$ cat config.mk
export PLATFORM = ihp-sg13g2
export DESIGN_NAME = multicycle_controller_flat
export DESIGN_NICKNAME = d
export VERILOG_FILES = /design/src/rtl/mp4_ctrl_pkg.sv /design/src/rtl/multicycle_controller_if.sv /design/src/rtl/alu_decoder.sv /design/src/rtl/multicycle_controller.sv /design/src/flat_wrapper.sv
export SDC_FILE = /design/constraint.sdc
export NUM_CORES = 1
export LEC_CHECK = 0
export ABC_CLOCK_PERIOD_IN_PS = 3100
export BUFFER_PORTS_ARGS = -buffer_cell sg13g2_buf_2
export CAP_MARGIN = 40
export CORE_ASPECT_RATIO = 0.8
export CORE_MARGIN = 22
export CORE_UTILIZATION = 40
export DETAILED_ROUTE_END_ITERATION = 10
export GPL_TIMING_DRIVEN = 1
export SLEW_MARGIN = 30
export SYNTH_ARGS = -nofsm -noshare
export SYNTH_HDL_FRONTEND = slang
export SYNTH_SLANG_ARGS = --single-unit
export TNS_END_PERCENT = 30
$ cat constraint.sdc
create_clock -name clk -period 3.1 [get_ports clk]
set_input_delay 0.775 -clock clk [delete_from_list [all_inputs] [get_ports clk]]
set_output_delay 0.775 -clock clk [all_outputs]
set_load 0.02 [all_outputs]
$ cat src/rtl/mp4_ctrl_pkg.sv
// mp4_ctrl_pkg: shared state, opcode, ALU and mux-select encodings for the multicycle RV32I controller
// Exports state_t, ctrl_t and decode(), which maps a state to its Moore control word.
package mp4_ctrl_pkg;
  typedef enum logic [3:0] {
    S_FETCH, S_DECODE, S_MEMADR, S_MEMREAD, S_MEMWB, S_MEMWRITE,
    S_EXECUTER, S_EXECUTEI, S_ALUWB, S_BEQ, S_JAL
  } state_t;
  localparam logic [6:0] OP_LW = 7'b0000011, OP_SW = 7'b0100011, OP_R = 7'b0110011;
  localparam logic [6:0] OP_I = 7'b0010011, OP_BEQ = 7'b1100011, OP_JAL = 7'b1101111;
  localparam logic [2:0] ALU_ADD = 3'b000, ALU_SUB = 3'b001, ALU_AND = 3'b010;
  localparam logic [2:0] ALU_OR = 3'b011, ALU_SLT = 3'b101;
  localparam logic [1:0] SRCA_PC = 2'b00, SRCA_OLDPC = 2'b01, SRCA_RS1 = 2'b10;
  localparam logic [1:0] SRCB_RS2 = 2'b00, SRCB_IMM = 2'b01, SRCB_FOUR = 2'b10;
  localparam logic [1:0] RES_ALUOUT = 2'b00, RES_DATA = 2'b01, RES_ALU = 2'b10;
  localparam logic [1:0] ALUOP_ADD = 2'b00, ALUOP_SUB = 2'b01, ALUOP_FUNCT = 2'b10;
  typedef struct packed {
    logic [1:0] src_a;
    logic [1:0] src_b;
    logic [1:0] result_src;
    logic [1:0] alu_op;
    logic adr_src;
    logic ir_write;
    logic pc_update;
    logic branch;
    logic reg_write;
    logic mem_write;
  } ctrl_t;
  function automatic ctrl_t decode(state_t s);
    ctrl_t c;
    c = '0;
    case (s)
      S_FETCH: begin
        c.ir_write = 1'b1;
        c.src_a = SRCA_PC;
        c.src_b = SRCB_FOUR;
        c.result_src = RES_ALU;
        c.pc_update = 1'b1;
      end
      S_DECODE: begin
        c.src_a = SRCA_OLDPC;
        c.src_b = SRCB_IMM;
      end
      S_MEMADR: begin
        c.src_a = SRCA_RS1;
        c.src_b = SRCB_IMM;
      end
      S_MEMREAD: c.adr_src = 1'b1;
      S_MEMWB: begin
        c.result_src = RES_DATA;
        c.reg_write = 1'b1;
      end
      S_MEMWRITE: begin
        c.adr_src = 1'b1;
        c.mem_write = 1'b1;
      end
      S_EXECUTER: begin
        c.src_a = SRCA_RS1;
        c.src_b = SRCB_RS2;
        c.alu_op = ALUOP_FUNCT;
      end
      S_EXECUTEI: begin
        c.src_a = SRCA_RS1;
        c.src_b = SRCB_IMM;
        c.alu_op = ALUOP_FUNCT;
      end
      S_ALUWB: c.reg_write = 1'b1;
      S_BEQ: begin
        c.src_a = SRCA_RS1;
        c.src_b = SRCB_RS2;
        c.alu_op = ALUOP_SUB;
        c.branch = 1'b1;
      end
      S_JAL: begin
        c.src_a = SRCA_OLDPC;
        c.src_b = SRCB_FOUR;
        c.pc_update = 1'b1;
      end
      default: c = '0;
    endcase
    return c;
  endfunction
endpackage

$ cat src/rtl/multicycle_controller_if.sv
// multicycle_controller_if: instruction fields and Zero in, control word out, between controller and datapath
// master = controller side, slave = datapath side.
interface multicycle_controller_if;
  logic [6:0] op;
  logic [2:0] funct3;
  logic funct7b5;
  logic Zero;
  logic [2:0] ALU_control;
  logic [1:0] ALUSrcA;
  logic [1:0] ALUSrcB;
  logic [1:0] ResultSrc;
  logic [1:0] ImmSrc;
  logic AdrSrc;
  logic IRWrite;
  logic PCWrite;
  logic RegWrite;
  logic MemWrite;
  logic illegal_op;
  modport master (
    input op, funct3, funct7b5, Zero,
    output ALU_control, ALUSrcA, ALUSrcB, ResultSrc, ImmSrc, AdrSrc,
    output IRWrite, PCWrite, RegWrite, MemWrite, illegal_op
  );
  modport slave (
    output op, funct3, funct7b5, Zero,
    input ALU_control, ALUSrcA, ALUSrcB, ResultSrc, ImmSrc, AdrSrc,
    input IRWrite, PCWrite, RegWrite, MemWrite, illegal_op
  );
endinterface

$ cat src/rtl/alu_decoder.sv
// alu_decoder: maps ALUOp, funct3, op[5] and funct7b5 to ALU_control
// In: alu_op[1:0], funct3[2:0], op5, funct7b5. Out: ALU_control[2:0].
module alu_decoder
  import mp4_ctrl_pkg::*;
(
  input  logic [1:0] alu_op,
  input  logic [2:0] funct3,
  input  logic       op5,
  input  logic       funct7b5,
  output logic [2:0] ALU_control
);
  always_comb begin
    ALU_control = alu_op == ALUOP_ADD ? ALU_ADD :
                  alu_op == ALUOP_SUB ? ALU_SUB :
                  funct3 == 3'b000    ? ((op5 & funct7b5) ? ALU_SUB : ALU_ADD) :
                  funct3 == 3'b010    ? ALU_SLT :
                  funct3 == 3'b110    ? ALU_OR :
                  funct3 == 3'b111    ? ALU_AND : ALU_ADD;
  end
endmodule

$ cat src/rtl/multicycle_controller.sv
// multicycle_controller: control FSM sequencing fetch/decode/execute/memory/writeback for a multicycle RV32I core
// Ports: clk, rst_n (async, active low), bus (multicycle_controller_if.master).
// Param MEM_WAIT_CYCLES (0-15): extra MEMREAD cycles. Macro BRANCH_NE_EN: BEQ state also handles bne.
module multicycle_controller
  import mp4_ctrl_pkg::*;
#(
  parameter int MEM_WAIT_CYCLES = 0
) (
  input logic clk,
  input logic rst_n,
  multicycle_controller_if.master bus
);
  localparam logic [3:0] WAIT = 4'(MEM_WAIT_CYCLES);
  state_t state_q, state_d;
  logic [3:0] cnt_q, cnt_d;
  logic illegal_q, illegal_d, take;
  ctrl_t ctl_q, ctl_d;
  always_comb begin
    state_d = S_FETCH;
    cnt_d = '0;
    illegal_d = illegal_q;
    case (state_q)
      S_FETCH: state_d = S_DECODE;
      S_DECODE: begin
        case (bus.op)
          OP_LW, OP_SW: state_d = S_MEMADR;
          OP_R: state_d = S_EXECUTER;
          OP_I: state_d = S_EXECUTEI;
          OP_BEQ: state_d = S_BEQ;
          OP_JAL: state_d = S_JAL;
          default: illegal_d = 1'b1;
        endcase
      end
      S_MEMADR: state_d = bus.op == OP_SW ? S_MEMWRITE : S_MEMREAD;
      S_MEMREAD: begin
        state_d = cnt_q == WAIT ? S_MEMWB : S_MEMREAD;
        cnt_d = cnt_q + 4'd1;
      end
      S_EXECUTER, S_EXECUTEI, S_JAL: state_d = S_ALUWB;
      default: state_d = S_FETCH;
    endcase
    // outputs are registered: decode the state being entered
    ctl_d = decode(state_d);
  end
  always_ff @(posedge clk or negedge rst_n) begin
    if (!rst_n) begin
      state_q <= S_FETCH;
      cnt_q <= '0;
      illegal_q <= 1'b0;
      ctl_q <= decode(S_FETCH);
    end else begin
      state_q <= state_d;
      cnt_q <= cnt_d;
      illegal_q <= illegal_d;
      ctl_q <= ctl_d;
    end
  end
`ifdef BRANCH_NE_EN
  assign take = bus.funct3[0] ? ~bus.Zero : bus.Zero;
`else
  assign take = bus.Zero;
`endif
  alu_decoder u_alu_dec (
    .alu_op(ctl_q.alu_op),
    .funct3(bus.funct3),
    .op5(bus.op[5]),
    .funct7b5(bus.funct7b5),
    .ALU_control(bus.ALU_control)
  );
  assign bus.ImmSrc = bus.op == OP_SW  ? 2'b01 :
                      bus.op == OP_BEQ ? 2'b10 :
                      bus.op == OP_JAL ? 2'b11 : 2'b00;
  assign bus.ALUSrcA = ctl_q.src_a;
  assign bus.ALUSrcB = ctl_q.src_b;
  assign bus.ResultSrc = ctl_q.result_src;
  assign bus.AdrSrc = ctl_q.adr_src;
  // the reset value holds FETCH's enables, so gate them while reset is asserted
  assign bus.IRWrite = rst_n & ctl_q.ir_write;
  assign bus.PCWrite = rst_n & (ctl_q.pc_update | (ctl_q.branch & take));
  assign bus.RegWrite = rst_n & ctl_q.reg_write;
  assign bus.MemWrite = rst_n & ctl_q.mem_write;
  assign bus.illegal_op = illegal_q;
endmodule

$ cat src/flat_wrapper.sv
// flat-port wrapper written by rule: the top's interface ports become plain ports
module multicycle_controller_flat import mp4_ctrl_pkg::*;
#(
  parameter int MEM_WAIT_CYCLES = 0
)
  (clk, rst_n, bus_op, bus_funct3, bus_funct7b5, bus_Zero, bus_ALU_control, bus_ALUSrcA, bus_ALUSrcB, bus_ResultSrc, bus_ImmSrc, bus_AdrSrc, bus_IRWrite, bus_PCWrite, bus_RegWrite, bus_MemWrite, bus_illegal_op);
  multicycle_controller_if bus_i ();
  input logic clk;
  input logic rst_n;
  input wire logic [$bits(bus_i.op)-1:0] bus_op;
  input wire logic [$bits(bus_i.funct3)-1:0] bus_funct3;
  input wire logic [$bits(bus_i.funct7b5)-1:0] bus_funct7b5;
  input wire logic [$bits(bus_i.Zero)-1:0] bus_Zero;
  output wire logic [$bits(bus_i.ALU_control)-1:0] bus_ALU_control;
  output wire logic [$bits(bus_i.ALUSrcA)-1:0] bus_ALUSrcA;
  output wire logic [$bits(bus_i.ALUSrcB)-1:0] bus_ALUSrcB;
  output wire logic [$bits(bus_i.ResultSrc)-1:0] bus_ResultSrc;
  output wire logic [$bits(bus_i.ImmSrc)-1:0] bus_ImmSrc;
  output wire logic [$bits(bus_i.AdrSrc)-1:0] bus_AdrSrc;
  output wire logic [$bits(bus_i.IRWrite)-1:0] bus_IRWrite;
  output wire logic [$bits(bus_i.PCWrite)-1:0] bus_PCWrite;
  output wire logic [$bits(bus_i.RegWrite)-1:0] bus_RegWrite;
  output wire logic [$bits(bus_i.MemWrite)-1:0] bus_MemWrite;
  output wire logic [$bits(bus_i.illegal_op)-1:0] bus_illegal_op;
  assign bus_i.op = bus_op;
  assign bus_i.funct3 = bus_funct3;
  assign bus_i.funct7b5 = bus_funct7b5;
  assign bus_i.Zero = bus_Zero;
  assign bus_ALU_control = bus_i.ALU_control;
  assign bus_ALUSrcA = bus_i.ALUSrcA;
  assign bus_ALUSrcB = bus_i.ALUSrcB;
  assign bus_ResultSrc = bus_i.ResultSrc;
  assign bus_ImmSrc = bus_i.ImmSrc;
  assign bus_AdrSrc = bus_i.AdrSrc;
  assign bus_IRWrite = bus_i.IRWrite;
  assign bus_PCWrite = bus_i.PCWrite;
  assign bus_RegWrite = bus_i.RegWrite;
  assign bus_MemWrite = bus_i.MemWrite;
  assign bus_illegal_op = bus_i.illegal_op;
  multicycle_controller #(.MEM_WAIT_CYCLES(MEM_WAIT_CYCLES)) u_core (.clk(clk), .rst_n(rst_n), .bus(bus_i));
endmodule
==> results of run 1 <==
==> cells in the mapped netlist, drive strengths merged, types with 3 or more instances <==
cell type and instances:
a21oi 5, a22oi 3, and2 3, buf 8
dfrbpq 20, inv 7, nand2 8, nand2b 3
nand3 5, nor2 13, nor2b 8, nor3 6
nor4 3, o21ai 10, or2 5, xor2 3
==> sequential cells by signal (all words and copies together), names as in the netlist <==
name and cells:
u_core.state_q 4, u_core.bus.illegal_op 1, u_core.bus.ALUSrcA 2, u_core.bus.AdrSrc 1, u_core.cnt_q 4, u_core.bus.ResultSrc 1, u_core.bus.ALUSrcB 1, u_core.ctl_q 6
==> worst paths after layout <==
| check | to | slack [ns] | cells past startpoint |
|---|---|---|---|
| worst max register to register | u_core.bus.ALUSrcA[0] | 1.92 | 6 |
| worst min register to register | u_core.bus.illegal_op | 0.31 | 1 |
| max in group asynchronous | u_core.bus.ResultSrc[0] | 1.86 | 3 |
| worst min-delay path | u_core.bus.illegal_op | 0.31 | 1 |
| min in group asynchronous | u_core.bus.ALUSrcA[1] | 0.79 | 1 |
| worst max-delay path | bus_ImmSrc[0] | 0.93 | 5 |
==> per-stage QoR <==
stage / hold slack (ns) / instance area [sq um] / setup WS [ns] / total power [mW] / util [%]
2_1_floorplan: 0.302 / 1960 / 1.06 / 0.509 / -
3_3_place_gp: 0.295 / 2190 / 0.974 / 0.555 / 46.6
3_5_place_dp: 0.299 / 2190 / 0.937 / 0.558 / 46.6
4_1_cts: 0.314 / 2270 / 0.935 / 0.668 / 48.2
5_1_grt: 0.328 / 2270 / 0.878 / 0.697 / 48.2
6_report: 0.311 / 2270 / 0.926 / 0.661 / 48.2
==> cell families after synthesis <==
group,Yosys count,synth area share (%)
flip-flops,20,50.0
multiplexers,2,1.95
AO/OA/AOI/OAI,18,8.61
buffers and inverters,15,5.65
AND/OR/NAND/NOR,62,30.8
XOR/XNOR,4,2.97
==> power by group <==
| part | internal (mW) | switching (mW) |
|---|---|---|
| combinational | 0.0571 | 0.0809 |
| sequential | 0.397 | 0.0160 |
| clock | 0.0591 | 0.0511 |
==> placed cells by master (no fill, tap or decap), drive strengths merged, types with 3 or more instances in the layout <==
master,netlist,final
nand2,8,8
dfrbpq,20,20
nor4,3,3
inv,7,7
a21oi,5,5
or2,5,5
o21ai,10,10
nor3,6,6
and2,3,3
nor2,13,13
buf,8,40
nand2b,3,3
nor2b,8,8
xor2,3,3
nand3,5,5
a22oi,3,3
==> metal layers <==
metal	wire [microns]	track usage (%)	part of all wire, %	up-vias
Metal5	7	0	0.19	-
Metal1	-	-	-	486
Metal2	1980	10.7	54	401
Metal4	37	0	1.0	2
Metal3	1620	6.66	44	10
==> final cells by class <==
cell class                 instances  area [sq um]  area share, %
sequential                        20           980           43.2
clock buffer                       5          72.6           3.20
inverter                           7          38.1           1.68
multi-input combinational         86           867           38.3
timing repair buffer              35           308           13.6
==> results.yml, run 1 <==
sta:
  final_hold_viol_count: 0
  setup_violations: 0
  worstMarginPinSlew_ns: 0.208
  setup-tns-final_ns: 0
  relSlewSlack_pct: 91.7
  slew_violations: 0
  post-route-min-period_ns: 2.17
  max_freq_ghz: 0.460
  finalCritPeriodShare_pct: 70.1
  skew_ns: 0.00175
  rsz0062_at_grt: "no"
  drv_fanout: 0
cts:
  numCtsBuffers: 5
  cts-root-buf: "buf_4"
  htree_levels: 2
  cts_resized: 0
  cts_setup_buffers: 0
  cts_tree: "done"
  clk_pin_slew_ns: 0.04
  clk_latency_ns: 0.18
  cts_num_sinks: 20
  holdBufCountCts: 0
  cts_buffer_depth: 2
synthesis:
  synth_flop_cell: "dfrbpq_1"
  yosysSeqAreaShare_pct: 50.0
  synth_cell_types: 31
  syn_inst: 121
  yosys.area.top_type: "dfrbpq_1"
  syn-num-nets: 135
  yosys-top-cells-area: "dfrbpq_1, o21ai_1, nor2_1"
  synth-warning-count: 1
  ys_seq_elements: 20
  avgSynthCellArea_sq_um: 16.2
  post_synth_instance_area_sq_mm: 0.00196
  yosysTopAreaCellShare_pct: 50.0
place:
  portBuffers: 30
  post-place-cells: 148
  hpwl_mm: 3.00
  place_congestion: 0.534
setup_path:
  cp_slowest_cell: "or3_1"
  reg2reg_from: "u_core.state_q[0]"
  critPathLaunch: "bus_op[0]"
  end_kind: "output pin"
  crit_path_max_fanout: 5
  critPathMostFrequentCell: "buf_2"
  max_stage_delay_ns: 0.20
  crit_buf_inv: 2
  path_cells: "buf_2 -> nand2_1 -> or3_1 -> o21ai_1 -> buf_2"
  crit_type: "in -> out"
  cp.required_ns: 2.32
  cp_top_family: "simple AND/OR/NAND/NOR gates"
  arrival_ns: 1.40
  start_kind: "input port"
layout:
  fillCellCount: 293
  nNetsFinal: 169
  diodes: 0
  syn_to_final_growth_pct: 15.8
  layout.cells.non_filler: 153
  drive_gt1_share_pct: 28.1
min_path:
  hold_class: "reg -> reg"
  hold_start: "u_core.bus.illegal_op"
floorplan:
  n_tap_cell: 0
  coreArea_sq_mm: 0.00470
  start_util_pct: 41.6
  rows: 16
  die_h_microns: 107
  dieArea_sq_mm: 0.0130
  die_w_microns: 122
  pin_count: 31
drt:
  routed_wl_mm: 3.64
  drtAntennaViolNets: 0
  vias_per_cell: 5.88
  drc: 0
  firstDrtPassIters: 4
  vias: 899
  drtIter0Drc: 67
  wl_per_cell_microns: 23.8
pwr:
  power.density_mw_per_mm2: 292
  vdd_drop_max_mv: 0.894
  p_leak_nw: 160
outcome:
  status: "finished clean"
global_routing:
  grt_pass1_vias: 967
  antenna_found_initial: 0
  grt_max_degree: 9
  grt_pass1_wl_mm: 5.86
  grtUsageTotal_pct: 4.22
  grt.overflow.total: 0
run:
  max_cap_violations: 0
(Power assumes the default switching activity.)
==> inputs of run 2 (changes only) <==
--- a/config.mk
+++ b/config.mk
@@ -5,7 +5,7 @@
 export SDC_FILE = /design/constraint.sdc
 export NUM_CORES = 1
 export LEC_CHECK = 0
-export ABC_CLOCK_PERIOD_IN_PS = 3100
+export ABC_CLOCK_PERIOD_IN_PS = 1900
 export BUFFER_PORTS_ARGS = -buffer_cell sg13g2_buf_2
 export CAP_MARGIN = 40
 export CORE_ASPECT_RATIO = 0.8
@@ -13,6 +13,7 @@
 export CORE_UTILIZATION = 40
 export DETAILED_ROUTE_END_ITERATION = 10
 export GPL_TIMING_DRIVEN = 1
+export PLACE_DENSITY = 0.66
 export SLEW_MARGIN = 30
 export SYNTH_ARGS = -nofsm -noshare
 export SYNTH_HDL_FRONTEND = slang
==> constraint.sdc (replaced) <==
create_clock -name clk -period 1.9 [get_ports clk]
set_input_delay 0.475 -clock clk [delete_from_list [all_inputs] [get_ports clk]]
set_output_delay 0.475 -clock clk [all_outputs]
set_load 0.02 [all_outputs]
==> run 2 against run 1 <==
Net effect:
- non-clock buffer count stayed put
- combinational power is 64% higher
- setup slack worse by 0.60 ns
- final cell count stayed put
- die area stayed put
- clock skew is 0.0015 ns higher
- critical path depth stayed put
- clock power is 71% higher
- via count is 4.6% higher
- sequential power is 63% higher
- design area stayed put
- register-to-register slack worse by 1.2 ns
- critical path type unchanged
- critical endpoint unchanged
- largest power group unchanged
- highest routed layer unchanged
==> results.yml, run 2 (synthesized netlist as in run 1, its figures left out) <==
outcome:
  status: "finished clean"
drt:
  wl_per_cell_microns: 26.2
  firstDrtPassIters: 4
  vias: 940
  vias_per_cell: 6.14
  drtIter0Drc: 92
  routed_wl_mm: 4.01
  drc: 0
  drtAntennaViolNets: 0
sta:
  max_freq_ghz: 0.638
  worstMarginPinSlew_ns: 0.233
  relSlewSlack_pct: 90.7
  setup_violations: 0
  setup-tns-final_ns: 0
  setup_ws_ns: 0.331
  slew_violations: 0
  hold_slack_ns: 0.313
  drv_fanout: 0
  final_hold_viol_count: 0
  finalCritPeriodShare_pct: 82.6
  skew_ns: 0.00327
  rsz0062_at_grt: "no"
  post-route-min-period_ns: 1.57
cts:
  cts-root-buf: "buf_4"
  cts_buffer_depth: 2
  cts_setup_buffers: 0
  htree_levels: 2
  clk_latency_ns: 0.18
  holdBufCountCts: 0
  cts_num_sinks: 20
  cts_resized: 0
  cts_tree: "done"
  numCtsBuffers: 5
  clk_pin_slew_ns: 0.04
global_routing:
  grt_pass1_vias: 1024
  grt.overflow.total: 0
  grt_pass1_wl_mm: 6.80
  grtUsageTotal_pct: 4.91
  antenna_found_initial: 0
  grt_max_degree: 9
layout:
  diodes: 0
  nNetsFinal: 169
  top_regs: "u_core.ctl_q x6, u_core.cnt_q x4, u_core.state_q x4"
  layout_commonest_cell: "buf_2"
  largest-register: "u_core.ctl_q"
  most-common-layout-cells: "buf_2, dfrbpq_1, nor2_1"
  largest_reg_flops: 6
  drive_gt1_share_pct: 28.1
  syn_to_final_growth_pct: 15.8
  design_area_sq_mm: 0.00227
  fillCellCount: 298
floorplan:
  rows: 16
  coreArea_sq_mm: 0.00470
  dieArea_sq_mm: 0.0130
  n_tap_cell: 0
  die_w_microns: 122
  pin_count: 31
  start_util_pct: 41.6
  die_h_microns: 107
min_path:
  whs_path_depth: 1
  hold_class: "reg -> reg"
  hold-path-endpoint: "u_core.bus.illegal_op"
  hold_start: "u_core.bus.illegal_op"
setup_path:
  crit_path_max_fanout: 5
  cp_top_family: "simple AND/OR/NAND/NOR gates"
  cp.required_ns: 1.42
  path_cells: "buf_2 -> nand2_1 -> or3_1 -> o21ai_1 -> buf_2"
  crit_type: "in -> out"
  rr_worst_depth: 6
  reg2reg_from: "u_core.state_q[0]"
  arrival_ns: 1.09
  critPathMostFrequentCell: "buf_2"
  cp_slowest_cell: "or3_1"
  end_kind: "output pin"
  reg2reg_to: "u_core.ctl_q[3]"
  max_stage_delay_ns: 0.20
  start_kind: "input port"
  crit_buf_inv: 2
  r2r_setup_slack_ns: 0.72
place:
  place_congestion: 0.531
  portBuffers: 30
  place_area_sq_mm: 0.00219
  dp_worst_setup_slack_ns: 0.350
  hpwl_mm: 3.27
pwr:
  power.density_mw_per_mm2: 480
  finalPower_mw: 1.09
  p_leak_nw: 158
  vdd_drop_max_mv: 4.07
run:
  max_cap_violations: 0
[run 2: cell counts in the layout (fill, tap and decap cells not counted)]
No cell type changed its count.
[run 2: layout make-up]
cell class,count,area [sq um],share of cell area (%)
clock buffer,5,72.6,3.20
inverter,7,38.1,1.68
multi-input combinational,86,867,38.3
sequential,20,980,43.2
timing repair buffer,35,308,13.6
[run 2: worst max path at each step]
stage	end	cells past startpoint	start	slack (ns)
after CTS	bus_ImmSrc[0]	5	bus_op[0]	0.35
after floorplan	bus_ImmSrc[0]	3	bus_op[0]	0.46
after global placement	bus_ImmSrc[0]	5	bus_op[0]	0.38
final	bus_ImmSrc[0]	5	bus_op[0]	0.33
after detailed placement	bus_ImmSrc[0]	5	bus_op[0]	0.35
after global routing	bus_ImmSrc[0]	5	bus_op[0]	0.27
[run 2: stage by stage]
stage | std cells | utilization (%)
floorplan | 121 | -
global placement | 148 | 46.6
detailed placement | 148 | 46.6
CTS | 153 | 48.2
global route | 153 | 48.2
finish | 153 | 48.2
[run 2: metal layers]
| layer | track usage [%] | wire length (microns) | up-vias |
|---|---|---|---|
| Metal1 | - | - | 489 |
| Metal2 | 13.0 | 2170 | 440 |
| Metal3 | 7.31 | 1780 | 9 |
| Metal4 | 0 | 35 | 2 |
| Metal5 | 0 | 22 | - |
[run 2: worst register-to-register path: cells and delay by family, from the launching register on]
family	cells	stage delay [ns]
and+or+nand+nor	3	0.43
DFF	1	0.28
muxes	1	0.19
AOI/OAI and AO/OA	2	0.16
[run 2: power breakdown]
| part | switching, mW | total [mW] | internal [mW] |
|---|---|---|---|
| combinational | 0.134 | 0.227 | 0.0931 |
| sequential | 0.0254 | 0.672 | 0.647 |
| clock | 0.0910 | 0.188 | 0.0967 |
==> inputs of run 3 (changes only) <==
--- a/config.mk
+++ b/config.mk
@@ -5,15 +5,14 @@
 export SDC_FILE = /design/constraint.sdc
 export NUM_CORES = 1
 export LEC_CHECK = 0
-export ABC_CLOCK_PERIOD_IN_PS = 1900
+export ABC_AREA = 1
+export ABC_CLOCK_PERIOD_IN_PS = 1550
 export BUFFER_PORTS_ARGS = -buffer_cell sg13g2_buf_2
 export CAP_MARGIN = 40
-export CORE_ASPECT_RATIO = 0.8
 export CORE_MARGIN = 22
 export CORE_UTILIZATION = 40
 export DETAILED_ROUTE_END_ITERATION = 10
 export GPL_TIMING_DRIVEN = 1
-export PLACE_DENSITY = 0.66
 export SLEW_MARGIN = 30
 export SYNTH_ARGS = -nofsm -noshare
 export SYNTH_HDL_FRONTEND = slang
==> constraint.sdc (replaced) <==
create_clock -name clk -period 1.55 [get_ports clk]
set_input_delay 0.3875 -clock clk [delete_from_list [all_inputs] [get_ports clk]]
set_output_delay 0.3875 -clock clk [all_outputs]
set_load 0.02 [all_outputs]
==> run 3 against run 2 <==
Net effect:
- area after synthesis decreased by 2.1%
- critical path type unchanged
- critical endpoint is now bus_ImmSrc[1]
- sequential cell count stayed put
- design area fell by 2.4%
- largest power group unchanged
- highest routed layer is now Metal4
==> results.yml, run 3 <==
outcome:
  status: "finished clean"
pwr:
  p_leak_nw: 162
  power.density_mw_per_mm2: 570
  vdd_drop_max_mv: 1.89
global_routing:
  grt_pass1_vias: 918
  antenna_found_initial: 0
  grt_pass1_wl_mm: 5.66
  grt.overflow.total: 0
  grtUsageTotal_pct: 4.20
  grt_max_degree: 9
cts:
  cts_resized: 0
  numCtsBuffers: 5
  cts_setup_buffers: 0
  htree_levels: 2
  cts-root-buf: "buf_2"
  holdBufCountCts: 0
  cts_num_sinks: 20
  clk_pin_slew_ns: 0.05
  cts_tree: "done"
  cts_buffer_depth: 2
  clk_latency_ns: 0.19
layout:
  design_area_sq_mm: 0.00221
  most-common-layout-cells: "buf_2, inv_1, nand2_1"
  largest_reg_flops: 6
  layout_commonest_cell: "buf_2"
  syn_to_final_growth_pct: 15.4
  diodes: 0
  top_regs: "u_core.ctl_q x6, u_core.cnt_q x4, u_core.state_q x4"
  largest-register: "u_core.ctl_q"
  fin_util_pct: 47.0
  layout.cells.non_filler: 170
  nNetsFinal: 186
  drive_gt1_share_pct: 30.0
  fillCellCount: 303
floorplan:
  start_util_pct: 40.7
  dieArea_sq_mm: 0.0128
  die_w_microns: 113
  n_tap_cell: 0
  rows: 18
  pin_count: 31
  coreArea_sq_mm: 0.00470
  die_h_microns: 113
sta:
  skew_ns: 0.00196
  finalCritPeriodShare_pct: 86.3
  post-route-min-period_ns: 1.34
  relSlewSlack_pct: 90.0
  final_hold_viol_count: 0
  drv_fanout: 0
  rsz0062_at_grt: "no"
  hold_slack_ns: 0.276
  worstMarginPinSlew_ns: 0.250
  setup-tns-final_ns: 0
  max_freq_ghz: 0.748
  slew_violations: 0
  setup_violations: 0
setup_path:
  arrival_ns: 0.95
  cp.required_ns: 1.16
  end_kind: "output pin"
  reg2reg_from: "u_core.state_q[2]"
  crit_path_max_fanout: 4
  start_kind: "input port"
  critPathLaunch: "bus_op[4]"
  crit_type: "in -> out"
synthesis:
  synth_common_cells: "inv_1, nand2_1, dfrbpq_1"
  yosysTopAreaCellShare_pct: 51.1
  syn_inst: 138
  synth-warning-count: 1
  ys_seq_elements: 20
  syn-num-nets: 152
  avgSynthCellArea_sq_um: 13.9
  synth_cell_types: 20
  post_synth_instance_area_sq_mm: 0.00192
  yosysSeqAreaShare_pct: 51.1
  yosys.area.top_type: "dfrbpq_1"
  yosys-top-cells-area: "dfrbpq_1, nand2_1, inv_1"
  synth.most_common_cell: "inv_1"
  synth_flop_cell: "dfrbpq_1"
drt:
  drtAntennaViolNets: 0
  drc: 0
  firstDrtPassIters: 4
  drtIter0Drc: 59
  routed_wl_mm: 3.57
  vias_per_cell: 5.14
  wl_per_cell_microns: 21.0
  vias: 874
min_path:
  hold_class: "reg -> reg"
  hold_start: "u_core.cnt_q[0]"
place:
  hpwl_mm: 3.02
  place_area_sq_mm: 0.00217
  place_congestion: 0.520
  portBuffers: 30
  post-place-cells: 165
run:
  max_cap_violations: 0
[run 3: changes by cell type in the layout (fill, tap and decap cells not counted), sizes merged, moves of 3 or more]
cell | before | now
inv | 7 | 31
nand2 | 8 | 28
nor2 | 13 | 22
o21ai | 10 | 2
nor2b | 8 | 2
or2 | 5 | 0
a22oi | 3 | 0
nor4 | 3 | 0
xor2 | 3 | 0
[run 3: critical path, stage by stage]
cell and delay, ns:
buf_2 0.06, inv_1 0.03, nand2_1 0.06, nor2_1 0.09
nand2_1 0.11, nand2_1 0.09, buf_2 0.12
[run 3: cell families after synthesis]
kind of cell	after synthesis	synth area share, %
simple gates	75	34.5
buf+inv	37	11.3
flops	20	51.1
compound gates	6	3.13
[run 3: through the flow]
step | setup WS, ns | total power [mW]
after floorplan | 0.364 | 1.02
after global placement | 0.215 | 1.10
after detailed placement | 0.184 | 1.11
after CTS | 0.203 | 1.28
after global routing | 0.141 | 1.32
final | 0.213 | 1.26
[run 3: metal layers]
layer   wire length (microns)  track usage, %  vias to the layer above
Metal1                      -               -                      491
Metal2                   2060            10.7                      379
Metal3                   1490            6.61                        4
Metal4                     18               0                        0
Metal5                      0               0                        -
[run 3: layout make-up]
type | count | area (sq um) | area share, %
multi-input cells | 81 | 720 | 32.6
clock buffers | 5 | 45.4 | 2.05
inverters | 31 | 172 | 7.79
repair buffers | 33 | 294 | 13.3
flip-flops and latches | 20 | 980 | 44.3
[run 3: path summary, 6_finish.rpt]
check | end | cells after the start | slack [ns]
max | bus_ImmSrc[1] | 7 | 0.21
min | u_core.cnt_q[0] | 1 | 0.28
max reg2reg | u_core.bus.ALUSrcB[0] | 10 | 0.38
min reg2reg | u_core.cnt_q[0] | 1 | 0.28
max in group asynchronous | u_core.ctl_q[3] | 3 | 0.70
min in group asynchronous | u_core.state_q[3] | 2 | 0.57
[run 3: where the power goes]
group | switching [mW] | internal (mW)
combinational | 0.173 | 0.103
sequential | 0.0207 | 0.799
clock | 0.101 | 0.0640
total | 0.295 | 0.966
